### src/rtl/obstacle_gen.sv
// obstacle_gen: spawns, scrolls and retires ground obstacles for the runner; pixel query is combinational.
// Optional build macro OBSTACLE_GEN_SPEEDUP_EN: scroll speed ramps from SPEED to 2*SPEED.
module obstacle_gen #(
    parameter int unsigned N_OBS     = 4,
    parameter int unsigned OBS_W     = 12,
    parameter int unsigned SPAWN_X   = 639,
    parameter int unsigned SPEED     = 3,
    parameter int unsigned MIN_GAP   = 40,
    parameter int unsigned FIRST_GAP = 90,
    parameter logic [15:0] LFSR_SEED = 16'hACE1,
    parameter int unsigned STICK_HW  = 6
) (
    input  logic       Clk,
    input  logic       Reset,
    input  logic       frame_clk,
    input  logic       playing,
    input  logic [9:0] DrawX,
    input  logic [9:0] DrawY,
    input  logic [9:0] GroundY,
    input  logic [9:0] StickmanX,
    input  logic [9:0] StickmanBottom,
    output logic       is_obstacle,
    output logic       obstacle_hit,
    output logic [3:0] obs_count
);

    localparam logic [9:0]  L_SPAWN = 10'(SPAWN_X);
    localparam logic [9:0]  L_SPEED = 10'(SPEED);
    localparam logic [9:0]  L_HW    = 10'(STICK_HW);
    localparam logic [10:0] L_WM1   = 11'(OBS_W - 1);
    localparam logic [7:0]  L_MGAP  = 8'(MIN_GAP);
    localparam logic [7:0]  L_FGAP  = 8'(FIRST_GAP);

    typedef enum logic {IDLE, RUN} state_t;

    state_t           r_state;
    logic             r_frame_q;
    logic [N_OBS-1:0] r_act;
    logic [9:0]       r_x [N_OBS];
    logic [5:0]       r_h [N_OBS];
    logic [15:0]      r_lfsr;
    logic [7:0]       r_gap;
    logic             r_hit;
    logic [3:0]       r_count;

    logic             w_tick;
    logic [9:0]       w_speed;
    logic [15:0]      w_lfsr_next;
    logic [N_OBS-1:0] w_nact;
    logic [9:0]       w_nx [N_OBS];
    logic [5:0]       w_nh [N_OBS];
    logic [7:0]       w_ngap;
    logic             w_placed;
    logic [9:0]       w_stick_l;
    logic [10:0]      w_stick_r;
    logic             w_hit_now;
    logic             w_pix;
    logic [3:0]       w_pop;

    always_ff @(posedge Clk) begin
        r_frame_q <= frame_clk;
    end

    assign w_tick      = frame_clk & ~r_frame_q;
    assign w_lfsr_next = r_lfsr[0] ? ({1'b0, r_lfsr[15:1]} ^ 16'hB400) : {1'b0, r_lfsr[15:1]};

`ifdef OBSTACLE_GEN_SPEEDUP_EN
    logic [9:0] r_speed;
    logic [8:0] r_spd_cnt;

    always_ff @(posedge Clk) begin
        if (Reset) begin
            r_speed   <= L_SPEED;
            r_spd_cnt <= '0;
        end else if (r_state == IDLE) begin
            if (playing) begin
                r_speed   <= L_SPEED;
                r_spd_cnt <= '0;
            end
        end else if (playing && w_tick) begin
            r_spd_cnt <= r_spd_cnt + 9'd1;
            if (r_spd_cnt == '1 && r_speed < 10'(2 * SPEED))
                r_speed <= r_speed + 10'd1;
        end
    end

    assign w_speed = r_speed;
`else
    assign w_speed = L_SPEED;
`endif

    // Next-tick slot image: move/retire first, then spawn into the lowest free slot of that view.
    always_comb begin
        w_nact   = r_act;
        w_nx     = r_x;
        w_nh     = r_h;
        w_ngap   = r_gap;
        w_placed = 1'b0;
        for (int unsigned i = 0; i < N_OBS; i++) begin
            if (r_act[i]) begin
                if (r_x[i] < w_speed)
                    w_nact[i] = 1'b0;
                else
                    w_nx[i] = r_x[i] - w_speed;
            end
        end
        if (r_gap != '0) begin
            w_ngap = r_gap - 8'd1;
        end else begin
            for (int unsigned i = 0; i < N_OBS; i++) begin
                if (!w_nact[i] && !w_placed) begin
                    w_placed  = 1'b1;
                    w_nact[i] = 1'b1;
                    w_nx[i]   = L_SPAWN;
                    w_nh[i]   = 6'd16 + {1'b0, r_lfsr[1:0], 3'b000};
                    w_ngap    = L_MGAP + {2'b00, r_lfsr[7:2]};
                end
            end
        end
    end

    // Height test written as Bottom+h >= GroundY so a tall obstacle near row 0 cannot wrap.
    always_comb begin
        w_stick_l = (StickmanX >= L_HW) ? (StickmanX - L_HW) : '0;
        w_stick_r = {1'b0, StickmanX} + {1'b0, L_HW};
        w_hit_now = 1'b0;
        for (int unsigned i = 0; i < N_OBS; i++) begin
            if (w_nact[i]
                && ({1'b0, w_nx[i]} <= w_stick_r)
                && (({1'b0, w_nx[i]} + L_WM1) >= {1'b0, w_stick_l})
                && (({1'b0, StickmanBottom} + {5'b0, w_nh[i]}) >= {1'b0, GroundY}))
                w_hit_now = 1'b1;
        end
    end

    always_comb begin
        w_pix = 1'b0;
        for (int unsigned i = 0; i < N_OBS; i++) begin
            if (r_act[i]
                && (DrawX >= r_x[i])
                && ({1'b0, DrawX} <= ({1'b0, r_x[i]} + L_WM1))
                && (DrawY < GroundY)
                && (({1'b0, DrawY} + {5'b0, r_h[i]}) >= {1'b0, GroundY}))
                w_pix = 1'b1;
        end
    end

    always_comb begin
        w_pop = '0;
        for (int unsigned i = 0; i < N_OBS; i++)
            w_pop = w_pop + {3'b000, r_act[i]};
    end

    always_ff @(posedge Clk) begin
        if (Reset) begin
            r_state <= IDLE;
            r_act   <= '0;
            for (int unsigned i = 0; i < N_OBS; i++) begin
                r_x[i] <= '0;
                r_h[i] <= '0;
            end
            r_lfsr  <= LFSR_SEED;
            r_gap   <= L_FGAP;
            r_hit   <= 1'b0;
            r_count <= '0;
        end else begin
            r_count <= w_pop;
            case (r_state)
                IDLE: begin
                    r_hit <= 1'b0;
                    if (playing) begin
                        r_state <= RUN;
                        r_act   <= '0;
                        for (int unsigned i = 0; i < N_OBS; i++) begin
                            r_x[i] <= '0;
                            r_h[i] <= '0;
                        end
                        r_gap <= L_FGAP;
                    end
                end
                RUN: begin
                    if (!playing) begin
                        r_state <= IDLE;
                    end else if (w_tick) begin
                        r_lfsr <= w_lfsr_next;
                        r_act  <= w_nact;
                        r_x    <= w_nx;
                        r_h    <= w_nh;
                        r_gap  <= w_ngap;
                        if (w_hit_now)
                            r_hit <= 1'b1;
                    end
                end
                default: r_state <= IDLE;
            endcase
        end
    end

    assign is_obstacle  = w_pix;
    assign obstacle_hit = r_hit;
    assign obs_count    = r_count;

endmodule

### config.mk
export PLATFORM = asap7
export DESIGN_NAME = obstacle_gen
export DESIGN_NICKNAME = d
export VERILOG_FILES = /design/src/rtl/obstacle_gen.sv
export SDC_FILE = /design/constraint.sdc
export NUM_CORES = 1
export LEC_CHECK = 0
export BUFFER_PORTS_ARGS = -buffer_cell BUFx2_ASAP7_75t_R
export CORE_MARGIN = 0.5
export CORE_UTILIZATION = 38
export CORNER = TC
export CTS_CLUSTER_DIAMETER = 5
export DETAILED_ROUTE_END_ITERATION = 12
export SYNTH_ARGS = -nofsm -noshare
export SYNTH_HDL_FRONTEND = slang
export SYNTH_SLANG_ARGS = --single-unit
### constraint.sdc
# times in ps, capacitances in fF
create_clock -name Clk -period 2140 [get_ports Clk]
set_clock_uncertainty 10 [all_clocks]
set_input_delay 642 -clock Clk [delete_from_list [all_inputs] [get_ports Clk]]
set_output_delay 642 -clock Clk [all_outputs]
set_load 5 [all_outputs]
* Word level (Yosys, flattened, before mapping) *
Index checks and enable logic that the tools add are counted.

cells by class
  reduce and logical (&&, ||, !) cells = 42
  muxes and demuxes = 72
  add/sub/neg operators = 28
  bitwise logic cells = 4
  equal/unequal tests = 5
  magnitude comparators = 30

operators with widths
  cell                     number
  $mux W40                 4
  $ge A11 B10 Y1           12
  $mux W10                 13
  $mux W24                 4
  $add A10 B4 Y11 const B  8
  $add A10 B6 Y11          8
  $le A10 B11 Y1           8
  $pmux W40 S2             1
  $mux W8                  8
  $pmux W24 S2             1
  $ge A10 B10 Y1           4
  $lt A10 B2 Y1 const B    4
  $sub A10 B2 Y10 const B  4
  $logic_and A1 B1 Y1      31
  $mux W1                  29
  $mux W6                  4
  $mux W16                 1
  $mux W4                  4
  $pmux W8 S2              1
  $add A10 B3 Y11 const B  1
  $ge A10 B3 Y1 const B    1
  $lt A10 B10 Y1           1
  $sub A10 B3 Y10 const B  1
  $reduce_and A3 Y1        3
  17 further kinds         25

storage, ports and cells
  register bits = 99
  bits of input ports = 54

* Depth between registers and ports, before layout *
Gate-level depths: netlist (run 1).

  word-level depth = 29
  depth in mapped cells = 22
  depth with buffers taken out = 18

* Least setup slack after synthesis (run 1) *
OpenSTA, ideal clock, no wires.

  path type = input -> output
  start = input port DrawY[0]
  end = output port is_obstacle
  cell stages on the path = 18
  required time = 1488.0 ps
  arrival = 1153.1 ps
  path buffers = 1
  setup slack = 334.9 ps
  cell sequence = BUFx2 AND2x2 FAx1 FAx1 INVx1 MAJx2 MAJx2 FAx1 AND3x1 XNOR2x2 OA22x2 AO22x1 AO21x1 MAJx2 AND2x2 OR4x1 NAND2x1 OA31x2

between the ends
  longest elaborated chain between the ends = 7
  elaborated cells on any way between the ends = 21

RTL lines
  element                                                       line      text
  start: declaration                                            18        input logic [9:0] DrawY,
  $add A10 B6 Y11 / $lt A10 B10 Y1 (equally long branches)      143, 142
  $ge A11 B10 Y1 / $logic_and A1 B1 Y1 (equally long branches)  143, 142
  $logic_and A1 B1 Y1                                           143       && (({1'b0, DrawY} + {5'b0, r_h[i]}) >= {1'b0, GroundY}))
  $mux W1 (3 in series)                                         139       if (r_act[i]
  $mux W1 *                                                     139
  end: declaration                                              22        output logic is_obstacle,

Every way passes the cells marked *; elsewhere a longest branch is shown, timed or not.

* Worst setup path in the final report (run 1) *
Same ends and word-level chain as after synthesis.

==> results of run 1 <==
cells in the mapped netlist, types with 28 or more instances:
master and number:
MAJx2 115, OR2x2 51, AO22x1 42, AND3x1 66
INVx1 154, XNOR2x2 110, OA211x2 66, OAI21x1 41
BUFx2 119, DFFHQNx1 98, AO221x1 38, OA21x2 108
NOR2x1 98, NAND2x1 114, AND4x1 30, AO21x1 127
OR3x1 64, AND2x2 145, AO32x1 28
logic make-up after synthesis:
kind of cell	after synthesis	synth area share (%)
buffers and inverters	298	8.58
flip-flops	98	13.4
AND/OR/NAND/NOR	625	26.8
XOR/XNOR	130	9.77
other	1	0.0205
AO/OA/AOI/OAI	575	32.0
adder cells (fa/ha/maj)	139	9.37
final cells by class:
| type | count | area share, % |
|---|---|---|
| clock inverters | 6 | 0.422 |
| tie cells | 1 | 0.0204 |
| inverters | 154 | 3.15 |
| clock buffers | 10 | 0.790 |
| multi-input cells | 1469 | 77.7 |
| flip-flops and latches | 98 | 13.3 |
| repair buffers | 64 | 2.22 |
| well taps | 174 | 2.37 |
per-stage QoR:
| stage | power [mW] | instance area [µm²] | hold slack [ps] |
|---|---|---|---|
| 4_1_cts | 0.138 | 214 | 45.6 |
| 3_3_place_gp | 0.0985 | 212 | 44.4 |
| 3_5_place_dp | 0.0989 | 212 | 44.9 |
| 2_1_floorplan | 0.0923 | 213 | 42.7 |
| 6_report | 0.138 | 214 | 45.5 |
| 5_1_grt | 0.142 | 214 | 48.0 |
flip-flops by register name (all words and copies together), names as in the netlist:
register and cells:
r_lfsr 16, r_x 40, obstacle_hit 1, r_gap 8, r_h 24, r_frame_q 1, r_act 4, obs_count 3
r_state 1
metal layers:
layer	track usage, %	vias up	routed length, µm
M4	1.71	96	498
M7	0	-	0
M3	23.4	1049	2890
M1	-	6476	-
M2	25.9	9881	2180
M5	1.88	0	93
M6	0	0	0
worst max-delay path, delay by kind of cell:
family / cells / cell delay [ps]
buffers and inverters: 3 / 72
XOR/XNOR: 1 / 37
AO/OA/AOI/OAI: 4 / 106
adder cells (fa/ha/maj): 6 / 201
AND/OR/NAND/NOR: 5 / 138
power by group:
part | total, mW | internal (mW) | switching [mW]
Combinational | 0.0422 | 0.0188 | 0.0232
Sequential | 0.0547 | 0.0542 | 0.000485
Clock | 0.0414 | 0.0173 | 0.0241
how the worst min path moves through the flow:
stage | from | endpoint | slack, ps | cells past startpoint
2_1_floorplan | r_h[1] | r_h[1] | 43 | 1
3_3_place_gp | r_h[1] | r_h[1] | 44 | 1
3_5_place_dp | r_h[1] | r_h[1] | 45 | 1
4_1_cts | r_h[13] | r_h[13] | 46 | 1
5_1_grt | r_h[1] | r_h[1] | 48 | 1
6_report | r_h[13] | r_h[13] | 46 | 1
==> results.json, run 1 <==
{
  "outcome": "finished, final reports clean",
  "gp_routability_congestion": 0.616,
  "rsz0062_at_grt": "false",
  "postSynthCellCount": 1866,
  "hpwl_mm": 4.25,
  "fill_cells": 2835,
  "seqCellArea_um2": 28.6,
  "dr_total_vias": 17502,
  "tritoncts": "built",
  "timing.critical_path.fanout_max": 8,
  "drv_cap": 0,
  "multi_input_comb_area_um2": 166,
  "final_sum_of_negative_setup_slack_ps": 0,
  "critical_path.reg2reg.startpoint": "r_x[18]",
  "number_of_hold_violations_in_the_final_report": 0,
  "fmaxAchievable_ghz": 0.540,
  "tightest_slew_ps": 231,
  "y_dimension_of_the_die_um": 24.7,
  "max-slew-margin-rel_pct": 27.8,
  "routedWlPerCell_um": 2.86,
  "cts_max_path_buffers": 2,
  "final_stage_net_count": 1875,
  "setup.worst_path.class": "input port to output port",
  "peakVddDrop_uv": 287,
  "post_cts_hold_buffer_count": 0,
  "ys_top_cells_by_area": "DFFHQNx1, XNOR2x2, MAJx2",
  "drt_wl_total_mm": 5.66,
  "static-leakage-power_nw": 204,
  "grt_first_pass_wirelength_mm": 8.46,
  "yosys_synthesis_warning_count": 1,
  "post_synth.cell_area_avg_um2": 0.114,
  "design.core.area_um2": 556,
  "pin_count_of_the_biggest_net_entering_global_routing": 60,
  "synth.ff_latch_count": 98,
  "critical-path-slowest-cell": "FAx1",
  "setup_viol": 0,
  "detailedPlace.worstSlack_ps": 288,
  "rr_worst_depth": 18,
  "antenna_left": 0,
  "final_common_cell": "INVx1",
  "cts.root.buffer_cell": "BUFx8",
  "crit_path_end": "is_obstacle",
  "synthDominantAreaCellType": "DFFHQNx1",
  "r2r_slack_ps": 1283,
  "cp.arrival_ps": 1201,
  "worst_setup_path_start_kind": "input port",
  "io-pin-count": 60,
  "numPortBuffers": 58,
  "timing.critical_path.to_type": "output port",
  "drt_first_iter_violations": 499,
  "first_pass_iteration_count_of_the_detailed_router": 4,
  "powerDensity_nw_per_um2": 646,
  "critPathMaxStageDelay_ps": 43,
  "antenna-diode-count": 0,
  "fin_crit_ps": 1853,
  "synth_nets": 1944,
  "die_w_um": 24.7,
  "dieArea_um2": 610,
  "gr-usage-all-layers_pct": 11.0,
  "area_delta_synth_final_pct": 0.410,
  "vias_per_cell": 8.86,
  "grt-ovfl-total": 0,
  "layout_worst_path_cycle_share_pct": 86.6,
  "async_reset_ff_share_pct": 0,
  "postCtsSetupRepairBufs": 0,
  "cts_made_buffers": 9,
  "critPathRequiredTime_ps": 1488,
  "number_of_cell_rows": 87,
  "synthesis.area_um2": 213,
  "ctsResizeCount": 0,
  "crit_start": "DrawY[0]",
  "cts.clk_slew.worst_paths_ps": 22,
  "finish.cell_count_without_fillers": 1976,
  "post-route-util_pct": 38.6,
  "dp.cells": 1960,
  "synth.lib_cells_used.distinct": 46,
  "start_util_pct": 38.4,
  "drc": 0,
  "worstPathCellList": "BUFx2, AND2x2, FAx1, FAx1, INVx1, MAJx2, MAJx2, FAx1, AND3x1, XNOR2x2, OA22x2, AO22x1, AO21x1, MAJx2, AND2x2, OR4x1, NAND2x1, OA31x2, BUFx2",
  "synth_ff_type": "DFFHQNx1",
  "clk-insertion-delay-late_ps": 62,
  "drive_above_1_share_pct": 41.1,
  "endpoint_of_the_most_critical_register_to_register_path": "obstacle_hit",
  "sequential_share_of_the_synthesized_area_pct": 13.4,
  "synthDominantCellAreaShare_pct": 13.4,
  "grt_pass1_vias": 15284,
  "postLayoutSetupSlackWorst_ps": 287,
  "layout_common_cells": "INVx1, AND2x2, AO21x1",
  "hold_class": "register to register",
  "slew_violations": 0,
  "tritoncts_num_sinks": 98,
  "ctsHtreeMaxLevel": 3
}
No activity file was read; power rests on OpenSTA's default activity.
==> run 2: changes to the inputs <==
--- a/config.mk
+++ b/config.mk
@@ -7,10 +7,11 @@
 export LEC_CHECK = 0
 export BUFFER_PORTS_ARGS = -buffer_cell BUFx2_ASAP7_75t_R
 export CORE_MARGIN = 0.5
-export CORE_UTILIZATION = 38
+export CORE_UTILIZATION = 54
 export CORNER = TC
 export CTS_CLUSTER_DIAMETER = 5
 export DETAILED_ROUTE_END_ITERATION = 12
+export PLACE_DENSITY = 0.73
 export SYNTH_ARGS = -nofsm -noshare
 export SYNTH_HDL_FRONTEND = slang
 export SYNTH_SLANG_ARGS = --single-unit
==> constraint.sdc (replaced) <==
# times in ps, capacitances in fF
create_clock -name Clk -period 2100 [get_ports Clk]
set_clock_uncertainty 10 [all_clocks]
set_input_delay 630 -clock Clk [delete_from_list [all_inputs] [get_ports Clk]]
set_output_delay 630 -clock Clk [all_outputs]
set_load 5 [all_outputs]
==> run 2 against run 1 <==
  * Non-clock buffer count decreased by 2
  * Combinational power grew 0.9%
  * Worst setup slack worse by 15 ps
  * Cell area fell by 0.56%
  * Via count is 0.20% higher
  * First-iteration DRC count increased by 6.4%
  * Sequential share of layout area increased by 0.076 points
  * Hold slack worse by 0.55 ps
  * Critical path type unchanged
  * Largest cell class unchanged
  * Highest routed layer unchanged
==> results.json, run 2 (same netlist as run 1, synthesis figures left out) <==
{
  "postLayoutSetupSlackWorst_ps": 272,
  "critical-path-slowest-cell": "FAx1",
  "gr-usage-all-layers_pct": 14.1,
  "start_util_pct": 54.6,
  "critPathMaxStageDelay_ps": 43,
  "ctsHtreeMaxLevel": 3,
  "grt-ovfl-total": 0,
  "gp_routability_congestion": 0.627,
  "cts.root.buffer_cell": "BUFx4",
  "hold_class": "register to register",
  "hpwl_mm": 3.88,
  "final_common_cell": "INVx1",
  "number_of_cell_rows": 73,
  "total_power_mw": 0.134,
  "dr_total_vias": 17537,
  "area_delta_synth_final_pct": -0.157,
  "post-route-util_pct": 54.5,
  "setup.worst_path.class": "input port to output port",
  "peakVddDrop_uv": 331,
  "routedWlPerCell_um": 2.68,
  "rsz0062_at_grt": "false",
  "layout_worst_path_cycle_share_pct": 87.0,
  "timing.critical_path.max_delay_family": "adder cells",
  "antenna_left": 0,
  "grt_first_pass_wirelength_mm": 7.88,
  "final_sum_of_negative_setup_slack_ps": 0,
  "final_stage_net_count": 1873,
  "clk-insertion-delay-late_ps": 74,
  "slew_violations": 0,
  "cts_max_path_buffers": 2,
  "detailedPlace.worstSlack_ps": 273,
  "outcome": "finished, final reports clean",
  "drt_wl_total_mm": 5.21,
  "numPortBuffers": 58,
  "placement.cell_area_um2": 211,
  "setup_viol": 0,
  "drive_above_1_share_pct": 41.0,
  "tritoncts_num_sinks": 98,
  "critPathRequiredTime_ps": 1460,
  "drc": 0,
  "drv_cap": 0,
  "pin_count_of_the_biggest_net_entering_global_routing": 60,
  "critPathBufInv": 3,
  "y_dimension_of_the_die_um": 20.9,
  "final_area_um2": 213,
  "ctsResizeCount": 0,
  "cts_made_buffers": 9,
  "tritoncts": "built",
  "reg.largest.list": "r_x: 40 flops, r_h: 24 flops, r_lfsr: 16 flops",
  "vias_per_cell": 9.01,
  "postCtsSetupRepairBufs": 0,
  "number_of_hold_violations_in_the_final_report": 0,
  "worstPathCellList": "BUFx2, AND2x2, FAx1, FAx1, INVx1, MAJx2, MAJx2, FAx1, AND3x1, XNOR2x2, OA22x2, AO22x1, AO21x1, MAJx2, AND2x2, OR4x1, NAND2x1, OA31x2, BUFx2",
  "grt_pass1_vias": 14875,
  "cts.clk_slew.worst_paths_ps": 34,
  "timing.critical_path.to_type": "output port",
  "registers.top_by_ff_count": "r_x",
  "post_cts_hold_buffer_count": 0,
  "fin_crit_ps": 1828,
  "first_pass_iteration_count_of_the_detailed_router": 7,
  "max-slew-margin-rel_pct": 17.6,
  "design.core.area_um2": 391,
  "antenna-diode-count": 0,
  "largest_reg_flops": 40,
  "drt_first_iter_violations": 531,
  "dieArea_um2": 436,
  "io-pin-count": 60,
  "layout_common_cells": "INVx1, AND2x2, AO21x1",
  "powerDensity_nw_per_um2": 629,
  "timing.critical_path.fanout_max": 8,
  "static-leakage-power_nw": 203,
  "fmaxAchievable_ghz": 0.547,
  "die_w_um": 20.9,
  "cp.arrival_ps": 1188,
  "tightest_slew_ps": 264,
  "worst_setup_path_start_kind": "input port"
}
## run 2: layer usage
metal | vias up | wire length (µm) | global-route usage [%]
M7 | - | 0 | 0
M6 | 0 | 0 | 0
M5 | 0 | 75 | 1.76
M4 | 102 | 640 | 2.63
M3 | 1305 | 2550 | 28.9
M2 | 9657 | 1950 | 35.0
M1 | 6473 | - | -
## run 2: area by class of cell
cell class,count,area (µm²)
clock buffer,9,0.919
inverter,154,6.75
sequential,98,28.6
multi-input combinational,1469,166
timing repair buffer,62,4.58
tie,1,0.0437
clock inverter,7,1.46
fill,2084,178
tap,146,4.26
## run 2: worst paths after layout
path	start	end	slack (ps)	cells after the start
worst max-delay path	DrawY[0]	is_obstacle	272	19
worst max register to register	r_x[18]	obstacle_hit	1247	18
worst min register to register	r_h[13]	r_h[13]	45	1
worst min-delay path	r_h[13]	r_h[13]	45	1
## run 2: power breakdown
part           leakage [nW]  switching (mW)  internal, mW
sequential             21.4        0.000483        0.0550
clock                  2.30          0.0251        0.0107
combinational           179          0.0233        0.0191
total                   203          0.0489        0.0848
## run 2: per-stage QoR
| step | cells | hold slack [ps] |
|---|---|---|
| global placement | 1930 | 44.4 |
| floorplan | 1866 | 42.7 |
| global route | 1946 | 46.8 |
| finish | 1946 | 45.0 |
| detailed placement | 1930 | 44.9 |
| CTS | 1946 | 44.8 |
==> run 3: changes to the inputs <==
--- a/config.mk
+++ b/config.mk
@@ -6,12 +6,15 @@
 export NUM_CORES = 1
 export LEC_CHECK = 0
 export BUFFER_PORTS_ARGS = -buffer_cell BUFx2_ASAP7_75t_R
+export CELL_PAD_IN_SITES_DETAIL_PLACEMENT = 1
+export CELL_PAD_IN_SITES_GLOBAL_PLACEMENT = 2
 export CORE_MARGIN = 0.5
-export CORE_UTILIZATION = 54
+export CORE_UTILIZATION = 41
 export CORNER = TC
 export CTS_CLUSTER_DIAMETER = 5
 export DETAILED_ROUTE_END_ITERATION = 12
-export PLACE_DENSITY = 0.73
+export PLACE_DENSITY_LB_ADDON = 0.1
+export RECOVER_POWER = 50
 export SYNTH_ARGS = -nofsm -noshare
 export SYNTH_HDL_FRONTEND = slang
 export SYNTH_SLANG_ARGS = --single-unit
==> run 3 against run 2 <==
  * Sequential share of layout area shrank 0.11 points
  * Cell area rose by 0.85%
  * Core utilization shrank 13 points
  * Global-route usage decreased by 0.77 points
  * Cell count is 1.4% higher
  * Clock power up 25%
  * Combinational power up 1%
  * Highest routed layer unchanged
==> results.json, run 3 (same netlist as run 1, synthesis figures left out) <==
{
  "wl_m4_um": 488,
  "antenna-diode-count": 0,
  "peakVddDrop_uv": 351,
  "tritoncts_num_sinks": 98,
  "routedLengthm2_mm": 2.85,
  "critical-path-slowest-cell": "FAx1",
  "registers.top_by_ff_count": "r_x",
  "gr-usage-all-layers_pct": 13.4,
  "fill_cells": 3343,
  "worst_setup_path_start_kind": "input port",
  "tightest_slew_ps": 292,
  "antenna_left": 0,
  "setup_viol": 0,
  "largest_reg_flops": 40,
  "m3WireLength_mm": 2.93,
  "first_pass_iteration_count_of_the_detailed_router": 5,
  "cts_made_buffers": 9,
  "cts_max_path_buffers": 2,
  "fin_crit_ps": 1831,
  "grt-ovfl-total": 0,
  "worstPathCellList": "BUFx2, AND2x2, FAx1, FAx1, INVx1, MAJx2, MAJx2, FAx1, AND3x1, XNOR2x2, OA22x2, AO22x1, AO21x1, MAJx2, AND2x2, OR4x1, NAND2x1, OA31x2, BUFx2",
  "cp.arrival_ps": 1191,
  "die_w_um": 23.8,
  "y_dimension_of_the_die_um": 23.8,
  "fmaxAchievable_ghz": 0.546,
  "io-pin-count": 60,
  "timing.critical_path.to_type": "output port",
  "design.core.area_um2": 516,
  "critPathBufInv": 3,
  "numPortBuffers": 58,
  "critPathMaxStageDelay_ps": 46,
  "post_cts_hold_buffer_count": 0,
  "timing.critical_path.max_delay_family": "adder cells",
  "layout_worst_path_cycle_share_pct": 87.2,
  "critPathRequiredTime_ps": 1460,
  "ctsHtreeMaxLevel": 3,
  "final_area_um2": 215,
  "drive_above_1_share_pct": 41.1,
  "gp_routability_congestion": 0.608,
  "postCtsSetupRepairBufs": 0,
  "hpwl_mm": 4.82,
  "start_util_pct": 41.4,
  "outcome": "finished, final reports clean",
  "cts.root.buffer_cell": "BUFx8",
  "vias_per_cell": 9.10,
  "number_of_hold_violations_in_the_final_report": 0,
  "number_of_cell_rows": 84,
  "powerDensity_nw_per_um2": 669,
  "post-route-util_pct": 41.7,
  "drc": 0,
  "pin_count_of_the_biggest_net_entering_global_routing": 55,
  "final_common_cell": "INVx1",
  "clk-insertion-delay-late_ps": 61,
  "dieArea_um2": 567,
  "static-leakage-power_nw": 205,
  "timing.critical_path.fanout_max": 8,
  "final_stage_net_count": 1878,
  "reg.largest.list": "r_x: 40 flops, r_h: 24 flops, r_lfsr: 16 flops",
  "drt_wl_total_mm": 6.34,
  "ctsResizeCount": 0,
  "grt_pass1_vias": 15880,
  "grt_first_pass_wirelength_mm": 9.26,
  "area_delta_synth_final_pct": 0.691,
  "cts.clk_slew.worst_paths_ps": 21,
  "max-slew-margin-rel_pct": 8.63,
  "drv_cap": 0,
  "drt_first_iter_violations": 381,
  "placement.cell_area_um2": 212,
  "rsz0062_at_grt": "false",
  "hold_class": "register to register",
  "tritoncts": "built",
  "layout_common_cells": "INVx1, AND2x2, AO21x1",
  "final_sum_of_negative_setup_slack_ps": 0,
  "setup.worst_path.class": "input port to output port",
  "routedWlPerCell_um": 3.21,
  "dr_total_vias": 17964,
  "slew_violations": 0
}
==> run 3: cell types whose count changed in the layout (fill, tap and decap cells not counted), sizes merged <==
cell  delta
BUF      +7
INV      -2
==> run 3: worst paths after layout <==
check	start	end	slack, ps	depth (start not counted)
hold / removal	r_h[13]	r_h[13]	45	1
hold reg to reg	r_h[13]	r_h[13]	45	1
setup reg to reg	r_x[18]	obstacle_hit	1326	18
setup / recovery	DrawY[0]	is_obstacle	269	19
==> run 3: metrics by stage <==
stage | std cells | setup slack, ps | hold WS (ps) | power [mW]
2_1_floorplan | 1866 | 319 | 42.7 | 0.0941
3_3_place_gp | 1957 | 272 | 44.4 | 0.101
3_5_place_dp | 1957 | 268 | 44.2 | 0.101
4_1_cts | 1973 | 267 | 44.8 | 0.144
5_1_grt | 1973 | 248 | 47.2 | 0.147
6_report | 1973 | 269 | 44.5 | 0.144
==> run 3: per-layer routing <==
layer / share of wire (%) / up-vias / GRT usage, %
M7: 0 / - / 0
M6: 0 / 0 / 0
M5: 1.1 / 0 / 1.57
M4: 7.7 / 71 / 2.61
M3: 46 / 945 / 25.6
M2: 45 / 10464 / 34.9
M1: - / 6484 / -
==> run 3: report_power, final <==
group,switching [mW],total [mW],internal [mW]
clock network,0.0243,0.0448,0.0205
registers,0.000509,0.0558,0.0552
logic,0.0237,0.0431,0.0191
==> run 3: cell type report <==
type / instances / area [µm²] / area share, %
repair buffers: 67 / 4.97 / 2.31
tie cells: 1 / 0.0437 / 0.0204
clock buffers: 11 / 1.98 / 0.923
flip-flops and latches: 98 / 28.6 / 13.3
well taps: 168 / 4.90 / 2.28
inverters: 154 / 6.74 / 3.14
multi-input cells: 1469 / 166 / 77.5
clock inverters: 5 / 1.18 / 0.550
